==> src/rtl/pow_pkg.sv <==
// pow_pkg: shared types and Q10.10 constants for the fixed-point power/root datapaths.
`default_nettype none

package pow_pkg;

  typedef enum logic [1:0] {
    IDLE = 2'd0,
    CALC = 2'd1,
    OUT  = 2'd2
  } state_t;

  localparam int              FIX_W    = 20;
  localparam int              FIX_FRAC = 10;
  localparam logic [FIX_W-1:0] FIX_ONE = 20'h00400;
  localparam logic [FIX_W-1:0] FIX_SAT = 20'hFFFFF;

endpackage

`default_nettype wire

==> src/rtl/fixed_mul_sat.sv <==
// fixed_mul_sat: combinational unsigned fixed-point multiply, floor-truncated, saturating.
`default_nettype none

module fixed_mul_sat #(
  parameter int W    = 20,
  parameter int FRAC = 10
) (
  input  logic [W-1:0] a,
  input  logic [W-1:0] b,
  output logic [W-1:0] p,
  output logic         ovf
);

  logic [2*W-1:0] prod;
  logic [2*W-1:0] shifted;

  assign prod    = {{W{1'b0}}, a} * {{W{1'b0}}, b};
  assign shifted = prod >> FRAC;

  // Top FRAC bits of shifted are always zero, so the OR covers the true integer overflow.
  assign ovf = |shifted[2*W-1:W];
  assign p   = ovf ? {W{1'b1}} : shifted[W-1:0];

endmodule

`default_nettype wire

==> src/rtl/fixed_pow_unit.sv <==
// fixed_pow_unit: sequential base^exp in unsigned Q10.10, one shared multiply per cycle.
`default_nettype none

module fixed_pow_unit
  import pow_pkg::*;
#(
  parameter int W     = FIX_W,
  parameter int FRAC  = FIX_FRAC,
  parameter int EXP_W = 3
) (
  input  logic             clk,
  input  logic             rst_n,
  input  logic             in_valid,
  input  logic [W-1:0]     in_base,
  input  logic [EXP_W-1:0] in_exp,
  output logic             out_valid,
  output logic [W-1:0]     out_data,
  output logic             out_ovf
);

  state_t           state, state_nxt;
  logic [W-1:0]     acc, acc_nxt;
  logic [W-1:0]     base_r, base_nxt;
  logic [EXP_W-1:0] cnt, cnt_nxt;
  logic             ovf, ovf_nxt;
  logic             out_valid_nxt;
  logic [W-1:0]     out_data_nxt;
  logic             out_ovf_nxt;

  logic [W-1:0]     mul_p;
  logic             mul_ovf;

  fixed_mul_sat #(
    .W    (W),
    .FRAC (FRAC)
  ) u_mul (
    .a   (acc),
    .b   (base_r),
    .p   (mul_p),
    .ovf (mul_ovf)
  );

  always_ff @(posedge clk) begin
    if (!rst_n) begin
      state     <= IDLE;
      acc       <= '0;
      base_r    <= '0;
      cnt       <= '0;
      ovf       <= 1'b0;
      out_valid <= 1'b0;
      out_data  <= '0;
      out_ovf   <= 1'b0;
    end else begin
      state     <= state_nxt;
      acc       <= acc_nxt;
      base_r    <= base_nxt;
      cnt       <= cnt_nxt;
      ovf       <= ovf_nxt;
      out_valid <= out_valid_nxt;
      out_data  <= out_data_nxt;
      out_ovf   <= out_ovf_nxt;
    end
  end

  always_comb begin
    state_nxt     = state;
    acc_nxt       = acc;
    base_nxt      = base_r;
    cnt_nxt       = cnt;
    ovf_nxt       = ovf;
    out_valid_nxt = out_valid;
    out_data_nxt  = out_data;
    out_ovf_nxt   = out_ovf;

    unique case (state)
      IDLE: begin
        if (in_valid) begin
          base_nxt  = in_base;
          ovf_nxt   = 1'b0;
          state_nxt = CALC;
          if (in_exp == '0) begin
            acc_nxt = FIX_ONE;
            cnt_nxt = '0;
          end else begin
            acc_nxt = in_base;
            cnt_nxt = in_exp - EXP_W'(1);
          end
        end
      end
      CALC: begin
        if (cnt != '0) begin
          // Countdown runs even when saturated so latency stays fixed.
          cnt_nxt = cnt - EXP_W'(1);
          if (!ovf) begin
            acc_nxt = mul_p;
            ovf_nxt = mul_ovf;
          end
        end else begin
          out_data_nxt  = acc;
          out_ovf_nxt   = ovf;
          out_valid_nxt = 1'b1;
          state_nxt     = OUT;
        end
      end
      OUT: begin
        out_valid_nxt = 1'b0;
        out_data_nxt  = '0;
        out_ovf_nxt   = 1'b0;
        state_nxt     = IDLE;
      end
      default: state_nxt = IDLE;
    endcase
  end

endmodule

`default_nettype wire

==> config.mk <==
export PLATFORM = asap7
export DESIGN_NAME = fixed_pow_unit
export DESIGN_NICKNAME = d
export VERILOG_FILES = /design/src/rtl/pow_pkg.sv /design/src/rtl/fixed_mul_sat.sv /design/src/rtl/fixed_pow_unit.sv
export SDC_FILE = /design/constraint.sdc
export NUM_CORES = 1
export LEC_CHECK = 0
export ABC_AREA = 1
export BUFFER_PORTS_ARGS = -buffer_cell BUFx4_ASAP7_75t_R
export CAP_MARGIN = 20
export CORE_MARGIN = 1
export CORE_UTILIZATION = 50
export CORNER = BC
export CTS_CLUSTER_DIAMETER = 10
export CTS_CLUSTER_SIZE = 14
export DETAILED_ROUTE_END_ITERATION = 10
export PLACE_DENSITY = 0.68
export SLEW_MARGIN = 20
export SYNTH_ARGS = -nofsm -noshare
export SYNTH_HDL_FRONTEND = slang
export SYNTH_HIERARCHICAL = 1
export SYNTH_MINIMUM_KEEP_SIZE = 0
export SYNTH_SLANG_ARGS = --single-unit
export TNS_END_PERCENT = 10
==> constraint.sdc <==
# times in ps, capacitances in fF
create_clock -name clk -period 931 [get_ports clk]
set_clock_uncertainty 20 [all_clocks]
set_input_delay 139.65 -clock clk [delete_from_list [all_inputs] [get_ports clk]]
set_output_delay 139.65 -clock clk [all_outputs]
set_load 2 [all_outputs]
==> metrics.yaml, run 1 <==
ir_drop_v: 0.00194
initial_core_util: 0.505
critical_path.endpoint_type: "flop"
synth.yosys.warnings: 33
reg2reg_to: "acc[0]"
synthesis.area_sq_um: 255
layout.nets: 2711
mostFrequentLayoutCell: "INVx1"
coreArea_sq_um: 505
worst-r2r-setup-slack_ps: 89
start_kind: "flop"
synth_seq_cells: 68
cap_viol_max_count: 0
grt_overflow: 0
crit_path_max_incr_delay_ps: 62
postSynthAreaPerCell_sq_um: 0.106
fp.dieW_microns: 24.6
status: "finished clean"
clkLatencyLatePin_ps: 41
setup_viol: 0
number_of_antenna_repair_diodes: 0
cts-htree-levels: 3
fin_total_pwr_mw: 1.18
routedWlPerCell_microns: 2.07
final_hpwl_from_detailed_placement_microns: 4290
die_y_microns: 24.6
post-route-util: 0.515
grt_max_degree: 48
critPathMaxFanout: 22
detailedRoute.firstPassIterationCount: 4
cts_tree: "done"
clkSlewWorstSetupHoldPaths_ps: 12
first_global_vias: 16749
final_worst_setup_slack_ps: 88.7
synth.yosys.seq_area_share: 0.0778
area_growth_pct: 2.01
worstHoldPathCells: 3
power-per-cell-area_nw_per_um2: 4520
area_occupied_by_multi_input_gates_sq_um: 197
dr_total_vias: 17168
cts-buffers-inserted: 9
relSlewSlack: 0.307
timing_hold_violations_final: 0
n_fill_cell: 2640
maxClockFrequency_mhz: 1190
synth_nets: 2743
io_pins: 48
placedCellCount: 2533
fin_worst_hold_slack_ps: 28.2
period_share: 0.905
placed_cell_area_sq_um: 258
post_layout_nonfiller_instances: 2548
crit_path_leading_delay_family: "adder cells"
std_cell_rows: 83
final.min_clock_period_ps: 842
finalWeightedCongestion: 0.625
drt_wl_total_microns: 5280
ys.flop_type: "DFFHQNx1"
regArea_sq_um: 19.8
post_cts_resize_count: 0
worstMarginPinSlew_ps: 222
detail_route.vias_per_cell: 6.74
hold_path_end: "out_data[13]"
hold_path.startpoint: "out_data[13]"
final_layout_size_suffix_gt1_frac: 0.317
critical_path_buf_inv_count: 8
final_cell_area_sq_um: 260
worst-endpoint-required_ps: 945
critPathSlowestCell: "INVx1"
cp.depth: 30
post_cts_setup_buffers: 0
tritoncts_num_sinks: 68
first_pass_grt_wire_length_microns: 8560
worstReg2RegStart: "acc[15]"
cts.hold.buffers_added: 0
cts.path.max_buffers: 2
path_class: "flop to flop"
setup_total_negative_slack_ps: 0
yosysUniqueCellTypes: 37
floorplan.die_area_sq_um: 604
port_buffers: 47
unrepaired_setup_endpoints_after_global_routing: "false"
drt_first_iter_violations: 358
static-leakage-power_nw: 202
remaining_drc_errors: 0
root_buffer: "BUFx8"
drv_slew: 0
timing.critical_path.from: "acc[15]"
mostFrequentLayoutCells: "INVx1 (657), AND2x2 (411), FAx1 (307), NAND2x1 (215), XOR2x2 (126)"
reg2regPathDepth: 30
place_ws_ps: 95.1
grtUsageTotal: 0.109
synthCells: 2410
worst-endpoint-arrival_ps: 856
antenna_left: 0
worst_hold_path_type: "flop to flop"
synth_async_sr_flop_share: 0
[sequential cells by signal (all words and copies together), names as in the netlist]
register   count
cnt            3
out_valid      1
out_data      20
base_r        20
acc           20
ovf            1
state          2
out_ovf        1
[final cells by class]
| cell class | instances | share of cell area |
|---|---|---|
| flip-flops and latches | 68 | 0.0762 |
| inverters | 661 | 0.111 |
| well taps | 166 | 0.0186 |
| multi-input cells | 1571 | 0.758 |
| clock buffers | 15 | 0.00947 |
| repair buffers | 67 | 0.0264 |
[worst min-delay path, delay by kind of cell (launching register included)]
kind | cells | cell delay (ps)
compound gates | 1 | 7
buf+inv | 1 | 8
simple gates | 1 | 10
flops | 1 | 35
[worst max path at each step]
stage,to,slack (ps)
after floorplan,acc[10],182
after detailed placement,acc[7],95
final,acc[0],89
after CTS,acc[3],98
after global routing,acc[3],56
after global placement,acc[0],103
[synth_stat cells, types with 4 or more instances]
library cell	n	area share
OAI21x1	84	0.038
NOR3x1	5	0.0031
BUFx3	4	0.0014
XOR2x2	126	0.079
INVx1	658	0.11
NOR2x2	8	0.0046
NOR2x1	97	0.033
BUFx2	99	0.028
OA21x2	58	0.023
AO21x1	60	0.021
NAND3x2	19	0.022
NAND3x1	6	0.0038
NAND2x1	215	0.074
XNOR2x2	27	0.017
NAND2x2	9	0.0051
AO32x1	7	0.0032
XOR2x1	5	0.0034
AND3x1	27	0.0093
DFFHQNx1	68	0.078
AOI21x1	82	0.038
FAx1	307	0.25
BUFx12f	4	0.0041
AND2x2	411	0.14
[metal layers]
metal  up-vias  global-route usage  wire length [microns]
M1        6154                   -                      -
M2        9813               0.263                   1890
M5           2              0.0136                     86
M7           -                   0                      0
M4          86              0.0320                    702
M6           0                   0                      4
M3        1113               0.220                   2600
[report_power, final]
group          total [mW]  switching (mW)  internal (mW)
logic               0.937           0.563          0.374
clock network       0.108          0.0407         0.0671
registers           0.131         0.00397          0.127
[cells by family (layout without fill, tap and decap cells)]
family	after synthesis	count (layout)	synth area share
DFF	68	68	0.0778
AOI/OAI and AO/OA	298	298	0.127
xor gates and xnor gates	158	158	0.0997
adders and majority gates	309	309	0.247
and+or+nand+nor	806	806	0.300
buffers and inverters	771	743	0.149
(Power assumes the default switching activity.)
==> run 2, diff against run 1 <==
BUFFER_PORTS_ARGS = unset   (was -buffer_cell BUFx4_ASAP7_75t_R)
CORE_UTILIZATION = 66   (was 50)
DONT_BUFFER_PORTS = 1   (was unset)
PLACE_DENSITY = 0.85   (was 0.68)
==> run 2 against run 1 <==
  * Sequential power barely moved
  * Sequential share of layout area increased by 0.20 points
  * Worst setup slack worse by 5.4 ps
  * First-iteration DRC count is 11% higher
  * Clock-buffer cell count decreased by 3
  * Non-clock buffer count shrank 53
  * Critical path depth up 1
  * Die area is 22% lower
  * Clock power decreased by 24%
  * Combinational power decreased by 0.9%
  * Worst hold slack gained 4.5 ps
  * Critical endpoint is now acc[8]
  * Largest power group unchanged
==> metrics.yaml, run 2 (synthesis gave the netlist of run 1 again) <==
die_y_microns: 21.7  # -12%
cap_viol_max_count: 0  # unchanged
area_growth_pct: -0.617
cts.hold.buffers_added: 0  # unchanged
crit_path_frequent_cell: "INVx1"
drt_first_iter_violations: 396  # +11%
grt_max_degree: 48  # unchanged
mostFrequentLayoutCells: "INVx1 (657), AND2x2 (411), FAx1 (307), NAND2x1 (215), XOR2x2 (126)"
setup_total_negative_slack_ps: 0  # unchanged
io_pins: 48  # unchanged
port_buffers: 0  # -100%
critPathMaxFanout: 22  # unchanged
first_pass_grt_wire_length_microns: 8370  # -2.2%
final.min_clock_period_ps: 848  # +5.35 ps
clkLatencyLatePin_ps: 48  # +7 ps
period_share: 0.911  # +0.00575
antenna_left: 0  # unchanged
drt_wl_total_microns: 5100  # -3.5%
fin_worst_hold_slack_ps: 32.7  # +4.46 ps
cts-htree-levels: 3  # unchanged
place_ws_ps: 98.1  # +2.94 ps
crit_path_max_incr_delay_ps: 59  # -3 ps
grt_overflow: 0  # unchanged
critical_path.endpoint_type: "flop"
post_cts_resize_count: 0  # unchanged
cts.path.max_buffers: 2  # unchanged
finalWeightedCongestion: 0.624  # -0.26%
placed_cell_area_sq_um: 252  # -2.3%
root_buffer: "BUFx4"
worstMarginPinSlew_ps: 232  # +10.4 ps
reg.largest.list: "acc: 20 flops, base_r: 20 flops, out_data: 20 flops"
worst_hold_path_type: "flop to flop"
fp.dieW_microns: 21.7  # -12%
clkSlewWorstSetupHoldPaths_ps: 19  # +7 ps
worst-endpoint-required_ps: 951  # +6 ps
mostFrequentLayoutCell: "INVx1"
routedWlPerCell_microns: 2.06  # -0.64%
post_cts_setup_buffers: 0  # unchanged
grtUsageTotal: 0.138  # +0.0295
relSlewSlack: 0.274  # -0.0324
final_cell_area_sq_um: 253  # -2.6%
cts_tree: "done"
std_cell_rows: 72  # -13%
dr_total_vias: 17495  # +1.9%
cts-buffers-inserted: 9  # unchanged
ir_drop_v: 0.00212  # +9.5%
tritoncts_num_sinks: 68  # unchanged
start_kind: "flop"
coreArea_sq_um: 381  # -24%
final_layout_size_suffix_gt1_frac: 0.302  # -0.0152
power-per-cell-area_nw_per_um2: 4510  # -0.27%
static-leakage-power_nw: 197  # -2.7%
drv_slew: 0  # unchanged
worst-endpoint-arrival_ps: 868  # +11 ps
final_worst_setup_slack_ps: 83.3  # -5.35 ps
path_class: "flop to flop"
detailedRoute.firstPassIterationCount: 4  # unchanged
first_global_vias: 17118  # +2.2%
unrepaired_setup_endpoints_after_global_routing: "false"
status: "finished clean"
initial_core_util: 0.669  # +0.164
critPathSlowestCell: "INVx1"
number_of_antenna_repair_diodes: 0  # unchanged
final_hpwl_from_detailed_placement_microns: 4130  # -3.6%
layout.nets: 2658  # -2.0%
setup_viol: 0  # unchanged
timing_hold_violations_final: 0  # unchanged
maxClockFrequency_mhz: 1180  # -0.63%
detail_route.vias_per_cell: 7.07  # +5.0%
floorplan.die_area_sq_um: 469  # -22%
remaining_drc_errors: 0  # unchanged
[run 2: final cells by class]
type	count	area [sq um]
fillers	1839	128
flip-flops and latches	68	19.8
well taps	144	4.20
clock buffers	12	1.39
repair buffers	14	1.52
clock inverters	4	0.365
multi-input cells	1571	197
inverters	661	29.0
[run 2: per-stage QoR]
step	utilization	instances	total power [mW]
6_report	0.665	2474	1.14
5_1_grt	0.665	2474	1.18
3_5_place_dp	0.660	2458	1.06
4_1_cts	0.665	2474	1.14
2_1_floorplan	-	2410	0.992
3_3_place_gp	0.659	2455	1.05
[run 2: per-layer routing]
layer,up-vias,track usage,routed length (microns)
M1,6049,-,-
M2,9782,0.321,1580
M3,1514,0.289,2570
M4,146,0.0400,812
M5,4,0.0223,132
M6,0,0,6
M7,-,0,0
[run 2: path summary, 6_finish.rpt]
kind	from	end	slack, ps	depth (start not counted)
worst max register to register	acc[7]	acc[8]	83	31
worst min-delay path	ovf	ovf	33	2
worst max-delay path	acc[7]	acc[8]	83	31
worst min register to register	ovf	ovf	33	2
[run 2: critical path: cells and delay by family (launching register included)]
| kind | cells | cell delay (ps) |
|---|---|---|
| DFF | 1 | 39 |
| xor gates and xnor gates | 2 | 61 |
| AOI/OAI and AO/OA | 6 | 90 |
| adders and majority gates | 6 | 244 |
| and+or+nand+nor | 9 | 182 |
| buffers and inverters | 8 | 181 |
[run 2: where the power goes]
part / total [mW] / switching [mW] / leakage (nW) / internal, mW
clock network: 0.0826 / 0.0442 / 1.36 / 0.0384
logic: 0.929 / 0.565 / 184 / 0.364
registers: 0.130 / 0.00411 / 11.1 / 0.126
total: 1.14 / 0.614 / 197 / 0.528
==> run 3, diff against run 2 <==
ABC_AREA = unset   (was 1)
==> run 3 against run 2 <==
  * Worst setup slack got worse by 39 ps
  * Critical endpoint is now acc[2]
  * Critical path depth fell by 4
  * Sequential power increased by 15%
  * Flip-flop and latch count unchanged
==> metrics.yaml, run 3 <==
crit_path_leading_delay_family: "adder cells"
grt_max_degree: 49  # +2.1%
synthesis.area_sq_um: 250  # -2.0%
cts-htree-levels: 3  # unchanged
mostFrequentLayoutCell: "INVx1"
tritoncts_num_sinks: 68  # unchanged
grtUsageTotal: 0.147  # +0.00909
fp.dieW_microns: 21.5  # -0.92%
synth_async_sr_flop_share: 0  # unchanged
io_pins: 48  # unchanged
drt_first_iter_violations: 480  # +21%
dr_total_vias: 17923  # +2.4%
maxClockFrequency_mhz: 1130  # -4.4%
synth_seq_cells: 68  # unchanged
final_worst_setup_slack_ps: 44.6  # -38.7 ps
yosys.area.top_type_share: 0.251  # +0.00508
synth.yosys.warnings: 33  # unchanged
die_y_microns: 21.5  # -0.92%
reg2regPathDepth: 27  # -13%
final_layout_size_suffix_gt1_frac: 0.367  # +0.0652
floorplan.die_area_sq_um: 460  # -1.8%
antenna_left: 0  # unchanged
final.min_clock_period_ps: 886  # +38.7 ps
std_cell_rows: 71  # -1.4%
power-per-cell-area_nw_per_um2: 8300  # +84%
remaining_drc_errors: 0  # unchanged
critical_path.endpoint_type: "flop"
fin_worst_hold_slack_ps: 13.3  # -19.4 ps
mostFrequentLayoutCells: "INVx1 (598), AND2x2 (389), FAx1 (307), NAND2x1 (118), XNOR2x2 (88)"
finalWeightedCongestion: 0.646  # +3.6%
cts_tree: "done"
start_kind: "flop"
timing_hold_violations_final: 0  # unchanged
synthCells: 2296  # -4.7%
drv_slew: 0  # unchanged
cts.path.max_buffers: 2  # unchanged
root_buffer: "BUFx4"
synth_common_cells: "INVx1 (598), AND2x2 (389), FAx1 (307), NAND2x1 (118), BUFx2 (101)"
setup_total_negative_slack_ps: 0  # unchanged
cap_viol_max_count: 0  # unchanged
critPathSlowestCell: "FAx1"
worst-endpoint-arrival_ps: 914  # +46 ps
drt_wl_total_microns: 5440  # +6.7%
critPathMaxFanout: 21  # -4.5%
area_growth_pct: 0.0585
clkLatencyLatePin_ps: 50  # about the same
number_of_antenna_repair_diodes: 0  # unchanged
grt_overflow: 0  # unchanged
port_buffers: 0  # unchanged
post-synth-top-count-cell: "INVx1"
post_cts_setup_buffers: 0  # unchanged
first_pass_grt_wire_length_microns: 8770  # +4.8%
cts.hold.buffers_added: 0  # unchanged
critical_path_buf_inv_count: 7  # -1
detailedRoute.firstPassIterationCount: 4  # unchanged
final_hpwl_from_detailed_placement_microns: 4400  # +6.6%
ir_drop_v: 0.00461  # +120%
detail_route.vias_per_cell: 7.55  # +6.8%
worstHoldPathCells: 1  # -1
initial_core_util: 0.672  # +0.00309
postSynthAreaPerCell_sq_um: 0.109  # +2.8%
cts-buffers-inserted: 9  # unchanged
setup_viol: 0  # unchanged
static-leakage-power_nw: 190  # -3.1%
worst-endpoint-required_ps: 958  # +7 ps
worst_hold_path_type: "flop to flop"
synth_nets: 2629  # -4.2%
first_global_vias: 17618  # +2.9%
synth.area.top_cells: "FAx1 (25%), AND2x2 (14%), INVx1 (10%), DFFHQNx1 (7.9%), XNOR2x2 (5.7%)"
status: "finished clean"
yosysUniqueCellTypes: 51  # +38%
relSlewSlack: 0.358  # +0.0835
synth_largest_area_cell: "FAx1"
cp.depth: 27  # -13%
worstMarginPinSlew_ps: 206  # -26.7 ps
routedWlPerCell_microns: 2.29  # +11%
crit_path_max_incr_delay_ps: 103  # +45 ps
post_cts_resize_count: 0  # unchanged
path_class: "flop to flop"
coreArea_sq_um: 372  # -2.5%
unrepaired_setup_endpoints_after_global_routing: "false"
layout.nets: 2560  # -3.7%
synth.yosys.seq_area_share: 0.0794  # +0.00161
reg.largest.list: "acc: 20 flops, base_r: 20 flops, out_data: 20 flops"
fin_total_pwr_mw: 2.07  # +82%
ys.flop_type: "DFFHQNx1"
period_share: 0.952  # +0.0415
place_ws_ps: 50.9  # -47.2 ps
clkSlewWorstSetupHoldPaths_ps: 22  # +3 ps
run 3: cell count changes after synthesis, moves of 37 or more:
cell     previous run  this run
AOI21x1            82        20
XOR2x2            126        65
INVx1             658       598
NAND2x1           215       118
OAI21x1            84        19
XNOR2x2            27        88
NOR2x1             97        43
OR3x1               1        38
OR2x2               3        40
OA211x2             3        51
run 3: through the flow:
step / cell area (sq um) / util / cells
3_5_place_dp: 248 / 0.667 / 2358
6_report: 250 / 0.672 / 2374
2_1_floorplan: 250 / - / 2296
4_1_cts: 250 / 0.672 / 2374
3_3_place_gp: 248 / 0.667 / 2358
5_1_grt: 250 / 0.672 / 2374
run 3: path summary, 6_finish.rpt:
kind | slack [ps] | to | from
max | 45 | acc[2] | base_r[12]
min | 13 | out_data[11] | acc[11]
max reg2reg | 45 | acc[2] | base_r[12]
min reg2reg | 13 | out_data[11] | acc[11]
run 3: logic make-up after synthesis:
family	Yosys count	share of synthesized area
AOI/OAI and AO/OA	274	0.140
xor gates and xnor gates	158	0.102
adders and majority gates	343	0.270
buffers and inverters	722	0.145
DFF	68	0.0794
and+or+nand+nor	731	0.264
run 3: metal layers:
metal | share of wire | GRT usage | wire length (microns) | up-vias
M6 | 0.00037 | 0 | 2 | 0
M2 | 0.30 | 0.320 | 1610 | 10180
M4 | 0.13 | 0.0347 | 730 | 160
M1 | - | - | - | 6120
M3 | 0.54 | 0.328 | 2930 | 1459
M7 | 0 | 0 | 0 | -
M5 | 0.031 | 0.0285 | 167 | 4
run 3: where the power goes:
part	leakage (nW)	internal, mW	total (mW)	switching [mW]
clock network	1.25	0.0294	0.0805	0.0510
logic	178	0.807	1.84	1.04
registers	11.0	0.135	0.150	0.0149
run 3: layout make-up:
type | count | area, sq um
Timing Repair Buffer | 42 | 3.73
Clock buffer | 9 | 0.919
Sequential cell | 68 | 19.8
Fill cell | 1764 | 122
Multi-Input combinational cell | 1506 | 194
Tap cell | 142 | 4.14
Clock inverter | 7 | 1.14
Inverter | 600 | 26.3
run 3: worst register-to-register path, delay by kind of cell (launching register included):
kind | cells | stage delay (ps)
adder cells (fa/ha/maj) | 8 | 328
AND/OR/NAND/NOR | 6 | 234
XOR/XNOR | 1 | 18
buffers and inverters | 7 | 139
flip-flops | 1 | 43
AO/OA/AOI/OAI | 5 | 103
